### src/rtl/apb_requester_if.sv
// rtl/apb_requester_if.sv - command/response port and APB bus bundle for apb_requester
interface apb_requester_if #(
  parameter int ADDR_W = 32,
  parameter int DATA_W = 32
);
  logic              cmd_valid;
  logic              cmd_ready;
  logic              cmd_write;
  logic [ADDR_W-1:0] cmd_addr;
  logic [DATA_W-1:0] cmd_wdata;
  logic              rsp_valid;
  logic              rsp_ready;
  logic [DATA_W-1:0] rsp_rdata;
  logic              rsp_err;
  logic              rsp_timeout;
  logic              psel;
  logic              penable;
  logic              pwrite;
  logic [ADDR_W-1:0] paddr;
  logic [DATA_W-1:0] pwdata;
  logic [DATA_W-1:0] prdata;
  logic              pready;
  logic              pslverr;

  modport master (
    input  cmd_valid, cmd_write, cmd_addr, cmd_wdata, rsp_ready, prdata, pready, pslverr,
    output cmd_ready, rsp_valid, rsp_rdata, rsp_err, rsp_timeout, psel, penable, pwrite, paddr, pwdata
  );

  modport slave (
    output cmd_valid, cmd_write, cmd_addr, cmd_wdata, rsp_ready, prdata, pready, pslverr,
    input  cmd_ready, rsp_valid, rsp_rdata, rsp_err, rsp_timeout, psel, penable, pwrite, paddr, pwdata
  );
endinterface

### src/rtl/apb_requester.sv
// rtl/apb_requester.sv - single-outstanding APB initiator with wait-state timeout
module apb_requester #(
  parameter int ADDR_W         = 32,
  parameter int DATA_W         = 32,
  parameter int TIMEOUT_CYCLES = 16,
  parameter int CNT_W          = 8
) (
  input  logic                  i_pclk,
  input  logic                  i_preset,
  apb_requester_if.master       bus
);
  typedef enum logic [1:0] {S_IDLE, S_SETUP, S_ACCESS} state_t;

  localparam logic [CNT_W-1:0] TO_LAST = CNT_W'((TIMEOUT_CYCLES > 0) ? TIMEOUT_CYCLES - 1 : 0);

  state_t            r_state;
  state_t            w_next;
  logic [CNT_W-1:0]  r_cnt;
  logic              r_pwrite;
  logic [ADDR_W-1:0] r_paddr;
  logic [DATA_W-1:0] r_pwdata;
  logic              r_rsp_valid;
  logic [DATA_W-1:0] r_rsp_rdata;
  logic              r_rsp_err;
  logic              r_rsp_timeout;
  logic              w_psel;
  logic              w_penable;
  logic              w_cmd_ready;
  logic              w_fire;
  logic              w_done;
  logic              w_abort;

  assign w_fire  = bus.cmd_valid && w_cmd_ready;
  assign w_done  = (r_state == S_ACCESS) && bus.pready;
  // pready on the final wait cycle takes priority over the abort
  assign w_abort = (TIMEOUT_CYCLES != 0) && (r_state == S_ACCESS) && !bus.pready && (r_cnt == TO_LAST);

  always_ff @(posedge i_pclk or posedge i_preset) begin
    if (i_preset) r_state <= S_IDLE;
    else          r_state <= w_next;
  end

  always_comb begin
    w_next = r_state;
    case (r_state)
      S_IDLE:   if (w_fire) w_next = S_SETUP;
      S_SETUP:  w_next = S_ACCESS;
      S_ACCESS: if (w_done || w_abort) w_next = S_IDLE;
      default:  w_next = S_IDLE;
    endcase
  end

  always_comb begin
    w_psel      = (r_state == S_SETUP) || (r_state == S_ACCESS);
    w_penable   = (r_state == S_ACCESS);
    w_cmd_ready = (r_state == S_IDLE) && !i_preset && (!r_rsp_valid || bus.rsp_ready);
  end

  always_ff @(posedge i_pclk or posedge i_preset) begin
    if (i_preset) begin
      r_cnt         <= '0;
      r_pwrite      <= 1'b0;
      r_paddr       <= '0;
      r_pwdata      <= '0;
      r_rsp_valid   <= 1'b0;
      r_rsp_rdata   <= '0;
      r_rsp_err     <= 1'b0;
      r_rsp_timeout <= 1'b0;
    end else begin
      if (r_state == S_SETUP) r_cnt <= '0;
      else if ((r_state == S_ACCESS) && !bus.pready) r_cnt <= r_cnt + CNT_W'(1);

      if (w_fire) begin
        r_pwrite <= bus.cmd_write;
        r_paddr  <= bus.cmd_addr;
        r_pwdata <= bus.cmd_wdata;
      end

      // a new completion always overwrites the slot, even during its handshake
      if (w_done) begin
        r_rsp_valid   <= 1'b1;
        r_rsp_rdata   <= r_pwrite ? '0 : bus.prdata;
        r_rsp_err     <= bus.pslverr;
        r_rsp_timeout <= 1'b0;
      end else if (w_abort) begin
        r_rsp_valid   <= 1'b1;
        r_rsp_rdata   <= '0;
        r_rsp_err     <= 1'b1;
        r_rsp_timeout <= 1'b1;
      end else if (r_rsp_valid && bus.rsp_ready) begin
        r_rsp_valid   <= 1'b0;
      end
    end
  end

  assign bus.cmd_ready   = w_cmd_ready;
  assign bus.psel        = w_psel;
  assign bus.penable     = w_penable;
  assign bus.pwrite      = r_pwrite;
  assign bus.paddr       = r_paddr;
  assign bus.pwdata      = r_pwdata;
  assign bus.rsp_valid   = r_rsp_valid;
  assign bus.rsp_rdata   = r_rsp_rdata;
  assign bus.rsp_err     = r_rsp_err;
  assign bus.rsp_timeout = r_rsp_timeout;
endmodule

### src/flat_wrapper.sv
// flat-port wrapper written by rule: the top's interface ports become plain ports
module apb_requester_flat 
#(
  parameter int ADDR_W         = 32,
  parameter int DATA_W         = 32,
  parameter int TIMEOUT_CYCLES = 16,
  parameter int CNT_W          = 8
)
  (i_pclk, i_preset, bus_cmd_valid, bus_cmd_write, bus_cmd_addr, bus_cmd_wdata, bus_rsp_ready, bus_prdata, bus_pready, bus_pslverr, bus_cmd_ready, bus_rsp_valid, bus_rsp_rdata, bus_rsp_err, bus_rsp_timeout, bus_psel, bus_penable, bus_pwrite, bus_paddr, bus_pwdata);
  apb_requester_if #(.ADDR_W(ADDR_W), .DATA_W(DATA_W)) bus_i ();
  input  logic i_pclk;
  input  logic i_preset;
  input wire logic [$bits(bus_i.cmd_valid)-1:0] bus_cmd_valid;
  input wire logic [$bits(bus_i.cmd_write)-1:0] bus_cmd_write;
  input wire logic [$bits(bus_i.cmd_addr)-1:0] bus_cmd_addr;
  input wire logic [$bits(bus_i.cmd_wdata)-1:0] bus_cmd_wdata;
  input wire logic [$bits(bus_i.rsp_ready)-1:0] bus_rsp_ready;
  input wire logic [$bits(bus_i.prdata)-1:0] bus_prdata;
  input wire logic [$bits(bus_i.pready)-1:0] bus_pready;
  input wire logic [$bits(bus_i.pslverr)-1:0] bus_pslverr;
  output wire logic [$bits(bus_i.cmd_ready)-1:0] bus_cmd_ready;
  output wire logic [$bits(bus_i.rsp_valid)-1:0] bus_rsp_valid;
  output wire logic [$bits(bus_i.rsp_rdata)-1:0] bus_rsp_rdata;
  output wire logic [$bits(bus_i.rsp_err)-1:0] bus_rsp_err;
  output wire logic [$bits(bus_i.rsp_timeout)-1:0] bus_rsp_timeout;
  output wire logic [$bits(bus_i.psel)-1:0] bus_psel;
  output wire logic [$bits(bus_i.penable)-1:0] bus_penable;
  output wire logic [$bits(bus_i.pwrite)-1:0] bus_pwrite;
  output wire logic [$bits(bus_i.paddr)-1:0] bus_paddr;
  output wire logic [$bits(bus_i.pwdata)-1:0] bus_pwdata;
  assign bus_i.cmd_valid = bus_cmd_valid;
  assign bus_i.cmd_write = bus_cmd_write;
  assign bus_i.cmd_addr = bus_cmd_addr;
  assign bus_i.cmd_wdata = bus_cmd_wdata;
  assign bus_i.rsp_ready = bus_rsp_ready;
  assign bus_i.prdata = bus_prdata;
  assign bus_i.pready = bus_pready;
  assign bus_i.pslverr = bus_pslverr;
  assign bus_cmd_ready = bus_i.cmd_ready;
  assign bus_rsp_valid = bus_i.rsp_valid;
  assign bus_rsp_rdata = bus_i.rsp_rdata;
  assign bus_rsp_err = bus_i.rsp_err;
  assign bus_rsp_timeout = bus_i.rsp_timeout;
  assign bus_psel = bus_i.psel;
  assign bus_penable = bus_i.penable;
  assign bus_pwrite = bus_i.pwrite;
  assign bus_paddr = bus_i.paddr;
  assign bus_pwdata = bus_i.pwdata;
  apb_requester #(.ADDR_W(ADDR_W), .DATA_W(DATA_W), .TIMEOUT_CYCLES(TIMEOUT_CYCLES), .CNT_W(CNT_W)) u_core (.i_pclk(i_pclk), .i_preset(i_preset), .bus(bus_i));
endmodule
### config.mk
export PLATFORM = asap7
export DESIGN_NAME = apb_requester_flat
export DESIGN_NICKNAME = d
export VERILOG_FILES = /design/src/rtl/apb_requester_if.sv /design/src/rtl/apb_requester.sv /design/src/flat_wrapper.sv
export SDC_FILE = /design/constraint.sdc
export NUM_CORES = 1
export LEC_CHECK = 0
export BUFFER_PORTS_ARGS = -buffer_cell BUFx2_ASAP7_75t_R
export CAP_MARGIN = 20
export CORE_MARGIN = 1
export CORE_UTILIZATION = 51
export CORNER = WC
export DETAILED_ROUTE_END_ITERATION = 10
export PLACE_DENSITY = 0.81
export SETUP_SLACK_MARGIN = 40.0
export SKIP_CTS_REPAIR_TIMING = 1
export SYNTH_ARGS = -nofsm -noshare
export SYNTH_HDL_FRONTEND = slang
export SYNTH_SLANG_ARGS = --single-unit
### constraint.sdc
# times in ps, capacitances in fF
create_clock -name i_pclk -period 770 [get_ports i_pclk]
set_input_delay 154 -clock i_pclk [delete_from_list [all_inputs] [get_ports i_pclk]]
set_output_delay 154 -clock i_pclk [all_outputs]
set_load 5 [all_outputs]
==> metrics.txt, run 1 <==
status=completed; grt total ovfl=0; Critical Path Slowest Stage Cell=DFFASRHQNx1; Least-Margin Pin Slew=between 200 and 300 ps; max cap viols=0; global routing usage on M4=between 2 and 3%; final hold viol count=0; Max Slew Vio Count=0; IO Count=just over 200; Post-Route WL=roughly 1600 µm; CTS tree=built; Util after Layout=approximately two thirds; Inserted Diodes=0; # clock sinks=110; core area=~140 µm²; busiest grt layer=M2; deepest clock path buffer count=2; WL M2=between 500 and 600 µm; clock share of power=around 15%; average routed wire per standard cell=~1.8 µm; largest net degree at the start of global routing=64; switch share=roughly 40%; Comb pwr share=between 40% and 50%; first-pass GRT wire length=roughly 2600 µm; Peak VDD IR=around 1.6 mV; M3 Wirelength=slightly above 800 µm; #FFs+latches synth=110; period utilization=approximately 73%; DRC viols=0; standard-cell row count=44; crit end category=output port; DR vias/cell=between 6 and 7; total global-route track usage=approximately a tenth; mapped cell area=approximately 74 µm²; P_sw=about 0.00021 W; Max-slew headroom=roughly an eighth; Worst EP arrival=slightly above 400 ps; post-route setup TNS=0 ps; vias in the first global route=about 5400; fillers=between 700 and 800; CTS Buf Count=9; cell mode on critical path=INVx2; PortBufs=205; CTS root buf=BUFx4; first-pass detailed-route iteration total=4; routing usage on M3=20.6%; vias=roughly 5500; dominant cell type by area after synthesis=DFFASRHQNx1; M2 GRT Util=roughly a fifth; DPL Wire Length=1250 µm; Int Power=between 0.0003 and 0.0004 W; Final ANT Viol Nets=0; crit-path cells=INVx2, NAND2x1, INVx2, BUFx2; M4 Routed Length=around 170 µm; Hold Crit Class=input pin to flop; die area=roughly 200 µm²; die height=14.1 µm; Setup violations, final=0; Mean Syn Cell Area=approximately 0.15 µm²; Setup CP Type=flop to output port; FMAX=between 1500 and 2000 MHz; post-synthesis sequential area ratio=a little under three fifths; RSZ-0062 raised after global routing=false; LEAKAGE=850 nW; Worst-Skew Late Latency=between 90 and 100 ps; startpoint types=flop; synthesis-to-finish area growth=29.8%; top cells by area, synth=DFFASRHQNx1 (56%), OA21x2 (9.3%), NAND2x1 (8.0%); minimum clock period=approximately 560 ps; Max stage delay on crit path=126 ps; Initial Util=approximately 52%; sequential power share=between 40% and 50%; Ys Warns=1; clock skew=6.94 ps; Placer Congestion=0.579; Worst-path clk slew=roughly 46 ps; violation count after the first detailed-route iteration=approximately 230; Req. time, crit path=616 ps; die outline width=14.1 µm; share of layout cells above drive strength 1=about two fifths; P per Cell Area=5400 mW/mm²; post-synth top area share=56.0%; final net count=905; H-tree level count=3; Syn Inst Count=495; CP max FO=8; synth unique cells=26
-- cell usage in the layout, fill, tap and decap left out, types with 2 or more instances in the layout --
master and instances:
OAI21x1 4, INVx1 112, AO21x1 6, TIEHIx1 110, NAND2x1 68, DFFASRHQNx1 110, OR3x1 4, INVx2 3
OR5x1 4, AO221x1 32, BUFx3 4, BUFx2 208, AND3x1 5, OA21x2 68, BUFx4 9, BUFx10 4
NOR2x1 36, AND4x1 3, INVx4 3, OR2x2 2, OR4x1 3
-- area by class of cell --
| cell class | count | area [µm²] | area share, % |
|---|---|---|---|
| timing repair buffer | 214 | 15.8 | 16.3 |
| multi-input combinational | 241 | 24.6 | 25.5 |
| sequential | 110 | 41.7 | 43.2 |
| clock inverter | 3 | 0.248 | 0.257 |
| inverter | 116 | 5.16 | 5.34 |
| tap | 88 | 2.57 | 2.66 |
| tie | 110 | 4.81 | 4.98 |
| clock buffer | 13 | 1.74 | 1.80 |
-- per-layer routing --
layer | vias to the layer above | part of all wire [%]
M7 | - | 0
M6 | 0 | 0
M5 | 0 | 8.2
M4 | 152 | 11
M3 | 410 | 49
M2 | 2918 | 32
M1 | 2063 | -
-- power by group through the flow --
stage,logic (W),registers [W],clock network [W]
floorplan,0.000175,0.000213,0
global placement,0.000228,0.000216,0
detailed placement,0.000231,0.000217,0
CTS,0.000232,0.000213,0.0000780
global route,0.000240,0.000216,0.0000814
finish,0.000231,0.000214,0.0000770
-- metrics by stage --
stage | std cells | setup slack, ps | power (W) | hold slack, ps | cell area (µm²)
4_1_cts | 895 | 208 | 0.000523 | 80.1 | 96.6
6_report | 895 | 212 | 0.000521 | 82.1 | 96.6
3_3_place_gp | 879 | 230 | 0.000444 | 85.5 | 94.6
3_5_place_dp | 879 | 224 | 0.000448 | 87.4 | 94.6
2_1_floorplan | 604 | 97.6 | 0.000388 | 83.2 | 79.2
5_1_grt | 895 | 193 | 0.000538 | 74.1 | 96.6
-- critical path: cells and delay by family, from the launching register on --
kind | cells | cell delay (ps)
and+or+nand+nor | 1 | 58
DFF | 1 | 126
buffers and inverters | 3 | 122
-- synth_stat cells --
library cell,number
AND2x2,1
AND3x1,5
AND4x1,3
AO21x1,6
AO21x2,1
AO221x1,32
AO31x2,1
AO32x1,1
AOI211x1,1
BUFx12f,4
BUFx2,9
BUFx3,13
BUFx6f,1
DFFASRHQNx1,110
INVx1,113
INVx2,3
NAND2x1,68
NOR2x1,36
NOR2x2,1
OA21x2,68
OAI21x1,4
OR2x2,2
OR3x1,4
OR4x1,3
OR5x1,4
TIEHIx1,1
-- worst paths after layout --
| path | start | end | slack, ps | cells past startpoint |
|---|---|---|---|---|
| min in group asynchronous | i_preset | u_core.r_cnt[2] | 94 | 2 |
| setup / recovery | u_core.r_state[1] | bus_penable | 212 | 4 |
| setup reg to reg | u_core.r_state[0] | u_core.bus.pwdata[5] | 262 | 5 |
| hold / removal | bus_cmd_addr[1] | u_core.bus.paddr[1] | 82 | 2 |
| max in group asynchronous | i_preset | u_core.r_cnt[7] | 465 | 3 |
| hold reg to reg | u_core.r_cnt[7] | u_core.r_cnt[7] | 86 | 1 |
-- cell families after synthesis --
family	count (synthesis)	share of synthesized area (%)
buffers and inverters	143	10.9
other	1	0.0588
AOI/OAI and AO/OA	114	17.8
and+or+nand+nor	127	15.3
DFF	110	56.0
-- registers in the layout, indices dropped and copies added (netlist names) --
register / cells
u_core.bus.paddr: 32
u_core.bus.rsp_timeout: 1
u_core.bus.rsp_err: 1
u_core.bus.pwrite: 1
u_core.r_state: 2
u_core.bus.rsp_rdata: 32
u_core.bus.pwdata: 32
u_core.r_cnt: 8
u_core.bus.rsp_valid: 1
Power figures use the tool's default switching activity.
==> run 2, diff against run 1 <==
--- a/config.mk
+++ b/config.mk
@@ -5,13 +5,14 @@
 export SDC_FILE = /design/constraint.sdc
 export NUM_CORES = 1
 export LEC_CHECK = 0
+export ABC_AREA = 1
 export BUFFER_PORTS_ARGS = -buffer_cell BUFx2_ASAP7_75t_R
 export CAP_MARGIN = 20
 export CORE_MARGIN = 1
-export CORE_UTILIZATION = 51
+export CORE_UTILIZATION = 48
 export CORNER = WC
 export DETAILED_ROUTE_END_ITERATION = 10
-export PLACE_DENSITY = 0.81
+export PLACE_DENSITY = 0.79
 export SETUP_SLACK_MARGIN = 40.0
 export SKIP_CTS_REPAIR_TIMING = 1
 export SYNTH_ARGS = -nofsm -noshare
==> constraint.sdc (replaced) <==
# times in ps, capacitances in fF
create_clock -name i_pclk -period 490 [get_ports i_pclk]
set_input_delay 98 -clock i_pclk [delete_from_list [all_inputs] [get_ports i_pclk]]
set_output_delay 98 -clock i_pclk [all_outputs]
set_load 5 [all_outputs]
==> run 2 against run 1 <==
  * Sequential cell count stayed put
  * Highest routed layer unchanged
  * Synthesized area is 16% higher
  * Register-to-register slack worse by 200 ps
  * Critical endpoint is now bus_cmd_ready
  * Largest power group unchanged
  * Final cell count is 11% higher
  * Count of clock-buffer cells in the layout is 4 lower
==> metrics.txt, run 2 <==
die height=15.4 µm (was 14.1 µm); vias=6038 (was 5543); Placer Congestion=0.573 (was 0.579); Final ANT Viol Nets=0 (unchanged); IO Count=206 (unchanged); Hold Crit Class=input pin to async pin (was input pin to flop); violation count after the first detailed-route iteration=189 (was 232); H-tree level count=3 (unchanged); Least-Margin Pin Slew=227 ps (was 280 ps); Setup CP Type=flop to output port (unchanged); dpl cell area=107 µm² (was 94.6 µm²); status=completed (unchanged); die area=237 µm² (was 198 µm²); Mean Syn Cell Area=0.151 µm² (was 0.150 µm²); CTS root buf=BUFx4 (unchanged); post-synthesis sequential area ratio=48.3% (was 56.0%); RSZ-0062 raised after global routing=true (was false); Worst-path clk slew=47 ps (was 46 ps); crit-path cells=BUFx3, AND2x4, NAND3x2, INVx1, BUFx3 (was INVx2, NAND2x1, INVx2, BUFx2); Main synth FF type=DFFASRHQNx1 (unchanged); total global-route track usage=9.22% (was 10.1%); CP max FO=5 (was 8); count leader, synth=NAND2x1 (was INVx1); die outline width=15.4 µm (was 14.1 µm); deepest clock path buffer count=2 (unchanged); Inserted Diodes=0 (unchanged); CTS Buf Count=9 (unchanged); average routed wire per standard cell=1.81 µm (was 1.82 µm); Peak VDD IR=2.11 mV (was 1.57 mV); Initial Util=48.9% (was 52.0%); grt total ovfl=0 (unchanged); standard-cell row count=49 (was 44); Ys Warns=1 (unchanged); final hold viol count=0 (unchanged); dominant cell type by area after synthesis=DFFASRHQNx1 (unchanged); Setup violations, final=0 (unchanged); core area=176 µm² (was 143 µm²); r2r setup slk=57 ps (was 262 ps); Max Slew Vio Count=0 (unchanged); post-synth top area share=48.3% (was 56.0%); LEAKAGE=954 nW (was 850 nW); global routing usage on M4=4.29% (was 2.81%); synth cell count leaders=NAND2x1 (113), DFFASRHQNx1 (110), INVx1 (110) (was INVx1 (113), DFFASRHQNx1 (110), NAND2x1 (68), OA21x2 (68), NOR2x1 (36)); post-layout power=0.000889 W (was 0.000521 W); post-route setup TNS=0 ps (unchanged); first-pass detailed-route iteration total=5 (was 4); max cap viols=0 (unchanged); # clock sinks=110 (unchanged); first-pass GRT wire length=2850 µm (was 2560 µm); routing usage on M3=16.7% (was 20.6%); Post-Route WL=1790 µm (was 1630 µm); largest net degree at the start of global routing=61 (was 64); synthesis-to-finish area growth=26.7% (was 29.8%); most frequent cells in the layout=BUFx2 (211), NAND2x1 (113), DFFASRHQNx1 (110), TIEHIx1 (110), INVx1 (107) (was BUFx2 (208), INVx1 (112), DFFASRHQNx1 (110), TIEHIx1 (110)); cell mode on critical path=BUFx3 (was INVx2); Syn Inst Count=573 (was 495); CTS tree=built (unchanged); busiest grt layer=M2 (unchanged); clock skew=7.68 ps (was 6.94 ps); crit end category=output port (unchanged); final net count=993 (was 905); Worst EP arrival=377 ps (was 404 ps); FMAX=roughly 2100 MHz; Final Cell Area=109 µm² (was 96.6 µm²); DPL Wire Length=1380 µm (was 1250 µm); vias in the first global route=5638 (was 5367); mapped cell area=86.3 µm² (was 74.4 µm²); #FFs+latches synth=110 (unchanged); share of layout cells above drive strength 1=32.7% (was 38.2%); Req. time, crit path=392 ps (was 616 ps); period utilization=97.0%; Worst-Skew Late Latency=99 ps (was 97 ps); fillers=932 (was 728); P per Cell Area=8130 mW/mm² (was 5400 mW/mm²); top cells by area, synth=DFFASRHQNx1 (48%), OAI21x1 (14%), NAND2x1 (11%) (was DFFASRHQNx1 (56%), OA21x2 (9.3%), NAND2x1 (8.0%)); most common cell after layout, fill and taps aside=BUFx2 (unchanged); async set-or-reset flop fraction in the synthesized netlist=100% (unchanged); M2 GRT Util=21.1% (was 20.7%); CP top delay family=flip-flops (unchanged); Max-slew headroom=29.1% (was 12.4%); PortBufs=205 (unchanged); Critical Path Slowest Stage Cell=DFFASRHQNx1 (unchanged); DR vias/cell=6.08 (was 6.19); minimum clock period=about 480 ps; CP bufs+invs=3 (unchanged); DRC viols=0 (unchanged); Max stage delay on crit path=118 ps (was 126 ps); startpoint types=flop (unchanged); synth unique cells=27 (was 26)
## run 2: changes by cell type after synthesis, sizes merged, moves of 22 or more
cell   previous run  this run
NAND2            68       143
NAND3             0        35
OAI21             4       102
OA21             68         3
AO221            32         0
NOR2             37        15
## run 2: power breakdown
| group | internal [W] | switching (W) | leakage (nW) | total (W) |
|---|---|---|---|---|
| combinational | 0.000148 | 0.000304 | 685 | 0.000452 |
| sequential | 0.000291 | 0.0000429 | 244 | 0.000334 |
| clock | 0.0000321 | 0.0000704 | 24.4 | 0.000103 |
| total | 0.000471 | 0.000417 | 954 | 0.000889 |
## run 2: cell type report
cell class / count / area (µm²) / share of cell area [%]
Multi-Input combinational cell: 319 / 35.9 / 32.9
Tie cell: 110 / 4.81 / 4.40
Clock inverter: 7 / 0.598 / 0.547
Inverter: 112 / 5.29 / 4.84
Tap cell: 98 / 2.86 / 2.61
Clock buffer: 9 / 0.919 / 0.840
Timing Repair Buffer: 228 / 17.2 / 15.8
Sequential cell: 110 / 41.7 / 38.1
## run 2: cell families after synthesis
family	after synthesis	share of synthesized area (%)
simple gates	205	26.3
flops	110	48.3
other cells	1	0.0507
buf+inv	143	10.0
xor+xnor	1	0.186
compound gates	113	15.2
## run 2: per-layer routing
| layer | share of wire, % | wire length [µm] | vias up |
|---|---|---|---|
| M1 | - | - | 2256 |
| M2 | 36 | 654 | 3202 |
| M3 | 44 | 798 | 478 |
| M4 | 14 | 249 | 102 |
| M5 | 5.1 | 91 | 0 |
| M6 | 0 | 0 | 0 |
| M7 | 0 | 0 | - |
## run 2: worst paths after layout
kind | cells past startpoint | from | end
max | 5 | u_core.r_state[1] | bus_cmd_ready
min | 2 | i_preset | u_core.bus.paddr[27]
max reg2reg | 7 | u_core.r_state[1] | u_core.bus.pwdata[6]
max in group asynchronous | 4 | i_preset | u_core.bus.rsp_rdata[30]
min reg2reg | 1 | u_core.bus.rsp_rdata[15] | u_core.bus.rsp_rdata[15]
min in group i_pclk | 3 | bus_cmd_addr[26] | u_core.bus.paddr[26]
## run 2: per-stage QoR
stage	setup WS, ps	hold WS [ps]	cells	util, %
after detailed placement	73.2	82.1	968	60.7
after CTS	-10.1	4.64	984	61.5
after global routing	-5.04	0.476	993	62.0
after global placement	78.3	81.4	968	60.7
final	14.6	8.10	993	62.0
after floorplan	42.1	79.4	682	-
==> run 3, diff against run 2 <==
--- a/config.mk
+++ b/config.mk
@@ -5,14 +5,13 @@
 export SDC_FILE = /design/constraint.sdc
 export NUM_CORES = 1
 export LEC_CHECK = 0
-export ABC_AREA = 1
 export BUFFER_PORTS_ARGS = -buffer_cell BUFx2_ASAP7_75t_R
 export CAP_MARGIN = 20
 export CORE_MARGIN = 1
-export CORE_UTILIZATION = 48
+export CORE_UTILIZATION = 46
 export CORNER = WC
 export DETAILED_ROUTE_END_ITERATION = 10
-export PLACE_DENSITY = 0.79
+export PLACE_DENSITY = 0.78
 export SETUP_SLACK_MARGIN = 40.0
 export SKIP_CTS_REPAIR_TIMING = 1
 export SYNTH_ARGS = -nofsm -noshare
==> constraint.sdc (replaced) <==
# times in ps, capacitances in fF
create_clock -name i_pclk -period 490 [get_ports i_pclk]
set_input_delay 98 -clock i_pclk [delete_from_list [all_inputs] [get_ports i_pclk]]
set_output_delay 98 -clock i_pclk [all_outputs]
set_load 0.5 [all_outputs]
==> run 3 against run 2 <==
  * Sequential share of layout area is 4.6 points higher
  * Die area is 8.7% lower
  * First-iteration DRC count decreased by 13%
  * Clock skew down 0.40 ps
  * Critical path type unchanged
  * Wire length decreased by 6.8%
  * Via count decreased by 6.5%
  * Count of clock-buffer cells in the layout increased by 5
  * Worst hold slack better by 20 ps
  * Clock power grew 8%
==> metrics.txt, run 3 (synthesized netlist as in run 1, its figures left out) <==
IO Count=206 (unchanged); PortBufs=205 (unchanged); grt total ovfl=0 (unchanged); Least-Margin Pin Slew=191 ps (was 227 ps); Int Power=0.000484 W (was 0.000471 W); Setup violations, final=0 (unchanged); Final WS setup=52.3 ps (was 14.6 ps); die outline width=14.7 µm (was 15.4 µm); period utilization=89.3% (was 97.0%); Initial Util=47.2% (was 48.9%); switch share=30.6% (was 46.9%); violation count after the first detailed-route iteration=165 (was 189); DPL Wire Length=1290 µm (was 1380 µm); P_sw=0.000214 W (was 0.000417 W); deepest clock path buffer count=2 (unchanged); Worst-path clk slew=45 ps (was 47 ps); fillers=806 (was 932); status=completed (unchanged); Placer Congestion=0.575 (was 0.573); share of layout cells above drive strength 1=38.9% (was 32.7%); minimum clock period=438 ps (was 475 ps); Final ANT Viol Nets=0 (unchanged); die height=14.7 µm (was 15.4 µm); vias in the first global route=5513 (was 5638); largest net degree at the start of global routing=55 (was 61); CTS root buf=BUFx4 (unchanged); first-pass detailed-route iteration total=4 (was 5); Post-Route WL=1670 µm (was 1790 µm); Req. time, crit path=392 ps (about the same); pre-CTS setup slack=54.0 ps (was 73.2 ps); standard-cell row count=46 (was 49); final net count=914 (was 993); first-pass GRT wire length=2620 µm (was 2850 µm); sequential power share=47.9% (was 37.6%); placed insts=889 (was 968); most common cell after layout, fill and taps aside=BUFx2 (unchanged); # clock sinks=110 (unchanged); Hold Crit Class=input pin to flop (was input pin to async pin); DR vias/cell=6.23 (was 6.08); final hold viol count=0 (unchanged); RSZ-0062 raised after global routing=true (unchanged); total global-route track usage=9.44% (was 9.22%); WL M2=522 µm (was 654 µm); crit end category=output port (unchanged); H-tree level count=3 (unchanged); M4 Routed Length=157 µm (was 249 µm); Peak VDD IR=1.92 mV (was 2.11 mV); vias=5644 (was 6038); Max Slew Vio Count=0 (unchanged); Setup CP Type=flop to output port (unchanged); Comb pwr share=36.2% (was 50.8%); synthesis-to-finish area growth=31.1% (was 26.7%); M3 Wirelength=846 µm (was 798 µm); clock skew=7.28 ps (was 7.68 ps); max cap viols=0 (unchanged); CTS Buf Count=9 (unchanged); FMAX=2280 MHz (was 2100 MHz); startpoint types=flop (unchanged); Final Cell Area=97.6 µm² (was 109 µm²); most frequent cells in the layout=BUFx2 (214), INVx1 (112), DFFASRHQNx1 (110), TIEHIx1 (110), OA21x2 (68) (was BUFx2 (211), NAND2x1 (113), DFFASRHQNx1 (110), TIEHIx1 (110), INVx1 (107)); fin cells=906 (was 993); clock share of power=15.9% (was 11.5%); Inserted Diodes=0 (unchanged); dpl cell area=95.6 µm² (was 107 µm²); post-route setup TNS=0 ps (unchanged); LEAKAGE=868 nW (was 954 nW); average routed wire per standard cell=1.85 µm (was 1.81 µm); Max-slew headroom=40.4% (was 29.1%); P per Cell Area=7160 mW/mm² (was 8130 mW/mm²); core area=158 µm² (was 176 µm²); die area=217 µm² (was 237 µm²); Worst-Skew Late Latency=95 ps (was 99 ps); CP max FO=6 (was 5); Worst EP arrival=340 ps (was 377 ps); CTS tree=built (unchanged); DRC viols=0 (unchanged)
-- run 3: worst max-delay path, stage by stage, from the launching register on --
cell and delay [ps]:
DFFASRHQNx1 107, BUFx3 46, NAND2x2 34, INVx2 24, BUFx2 33
-- run 3: final timing paths --
kind,from,to,slack [ps],depth (start not counted)
max,u_core.r_state[0],bus_penable,52,4
max in group asynchronous,i_preset,u_core.bus.paddr[15],295,3
max reg2reg,u_core.bus.rsp_valid,u_core.bus.paddr[28],66,5
min reg2reg,u_core.r_cnt[7],u_core.r_cnt[7],86,1
min,bus_cmd_wdata[18],u_core.bus.pwdata[18],28,2
min in group asynchronous,i_preset,u_core.r_cnt[3],44,2
-- run 3: cell type report --
cell class              instances  area (µm²)  share of cell area, %
flip-flops and latches        110        41.7                   42.7
multi-input cells             241        24.7                   25.3
repair buffers                223        16.8                   17.2
inverters                     116        5.16                   5.29
tie cells                     110        4.81                   4.93
well taps                      92        2.68                   2.75
clock buffers                  14        1.72                   1.76
-- run 3: through the flow --
stage	utilization (%)	power [W]	hold WS, ps
final	61.9	0.000699	27.9
after detailed placement	60.6	0.000592	87.5
after floorplan	-	0.000497	83.2
after CTS	61.7	0.000701	24.9
after global placement	60.6	0.000587	86.0
after global routing	61.9	0.000724	20.5
-- run 3: metal layers --
layer,vias up,part of all wire [%],track usage (%)
M5,0,8.7,5.04
M2,2995,31,19.2
M1,2079,-,-
M7,-,0,0
M3,420,51,19.5
M4,150,9.4,2.72
M6,0,0,0
-- run 3: power groups by stage --
stage	sequential (W)	clock, W	combinational [W]
after global placement	0.000339	0	0.000248
after floorplan	0.000333	0	0.000164
after CTS	0.000335	0.000113	0.000253
final	0.000335	0.000111	0.000253
after detailed placement	0.000340	0	0.000252
after global routing	0.000339	0.000118	0.000267
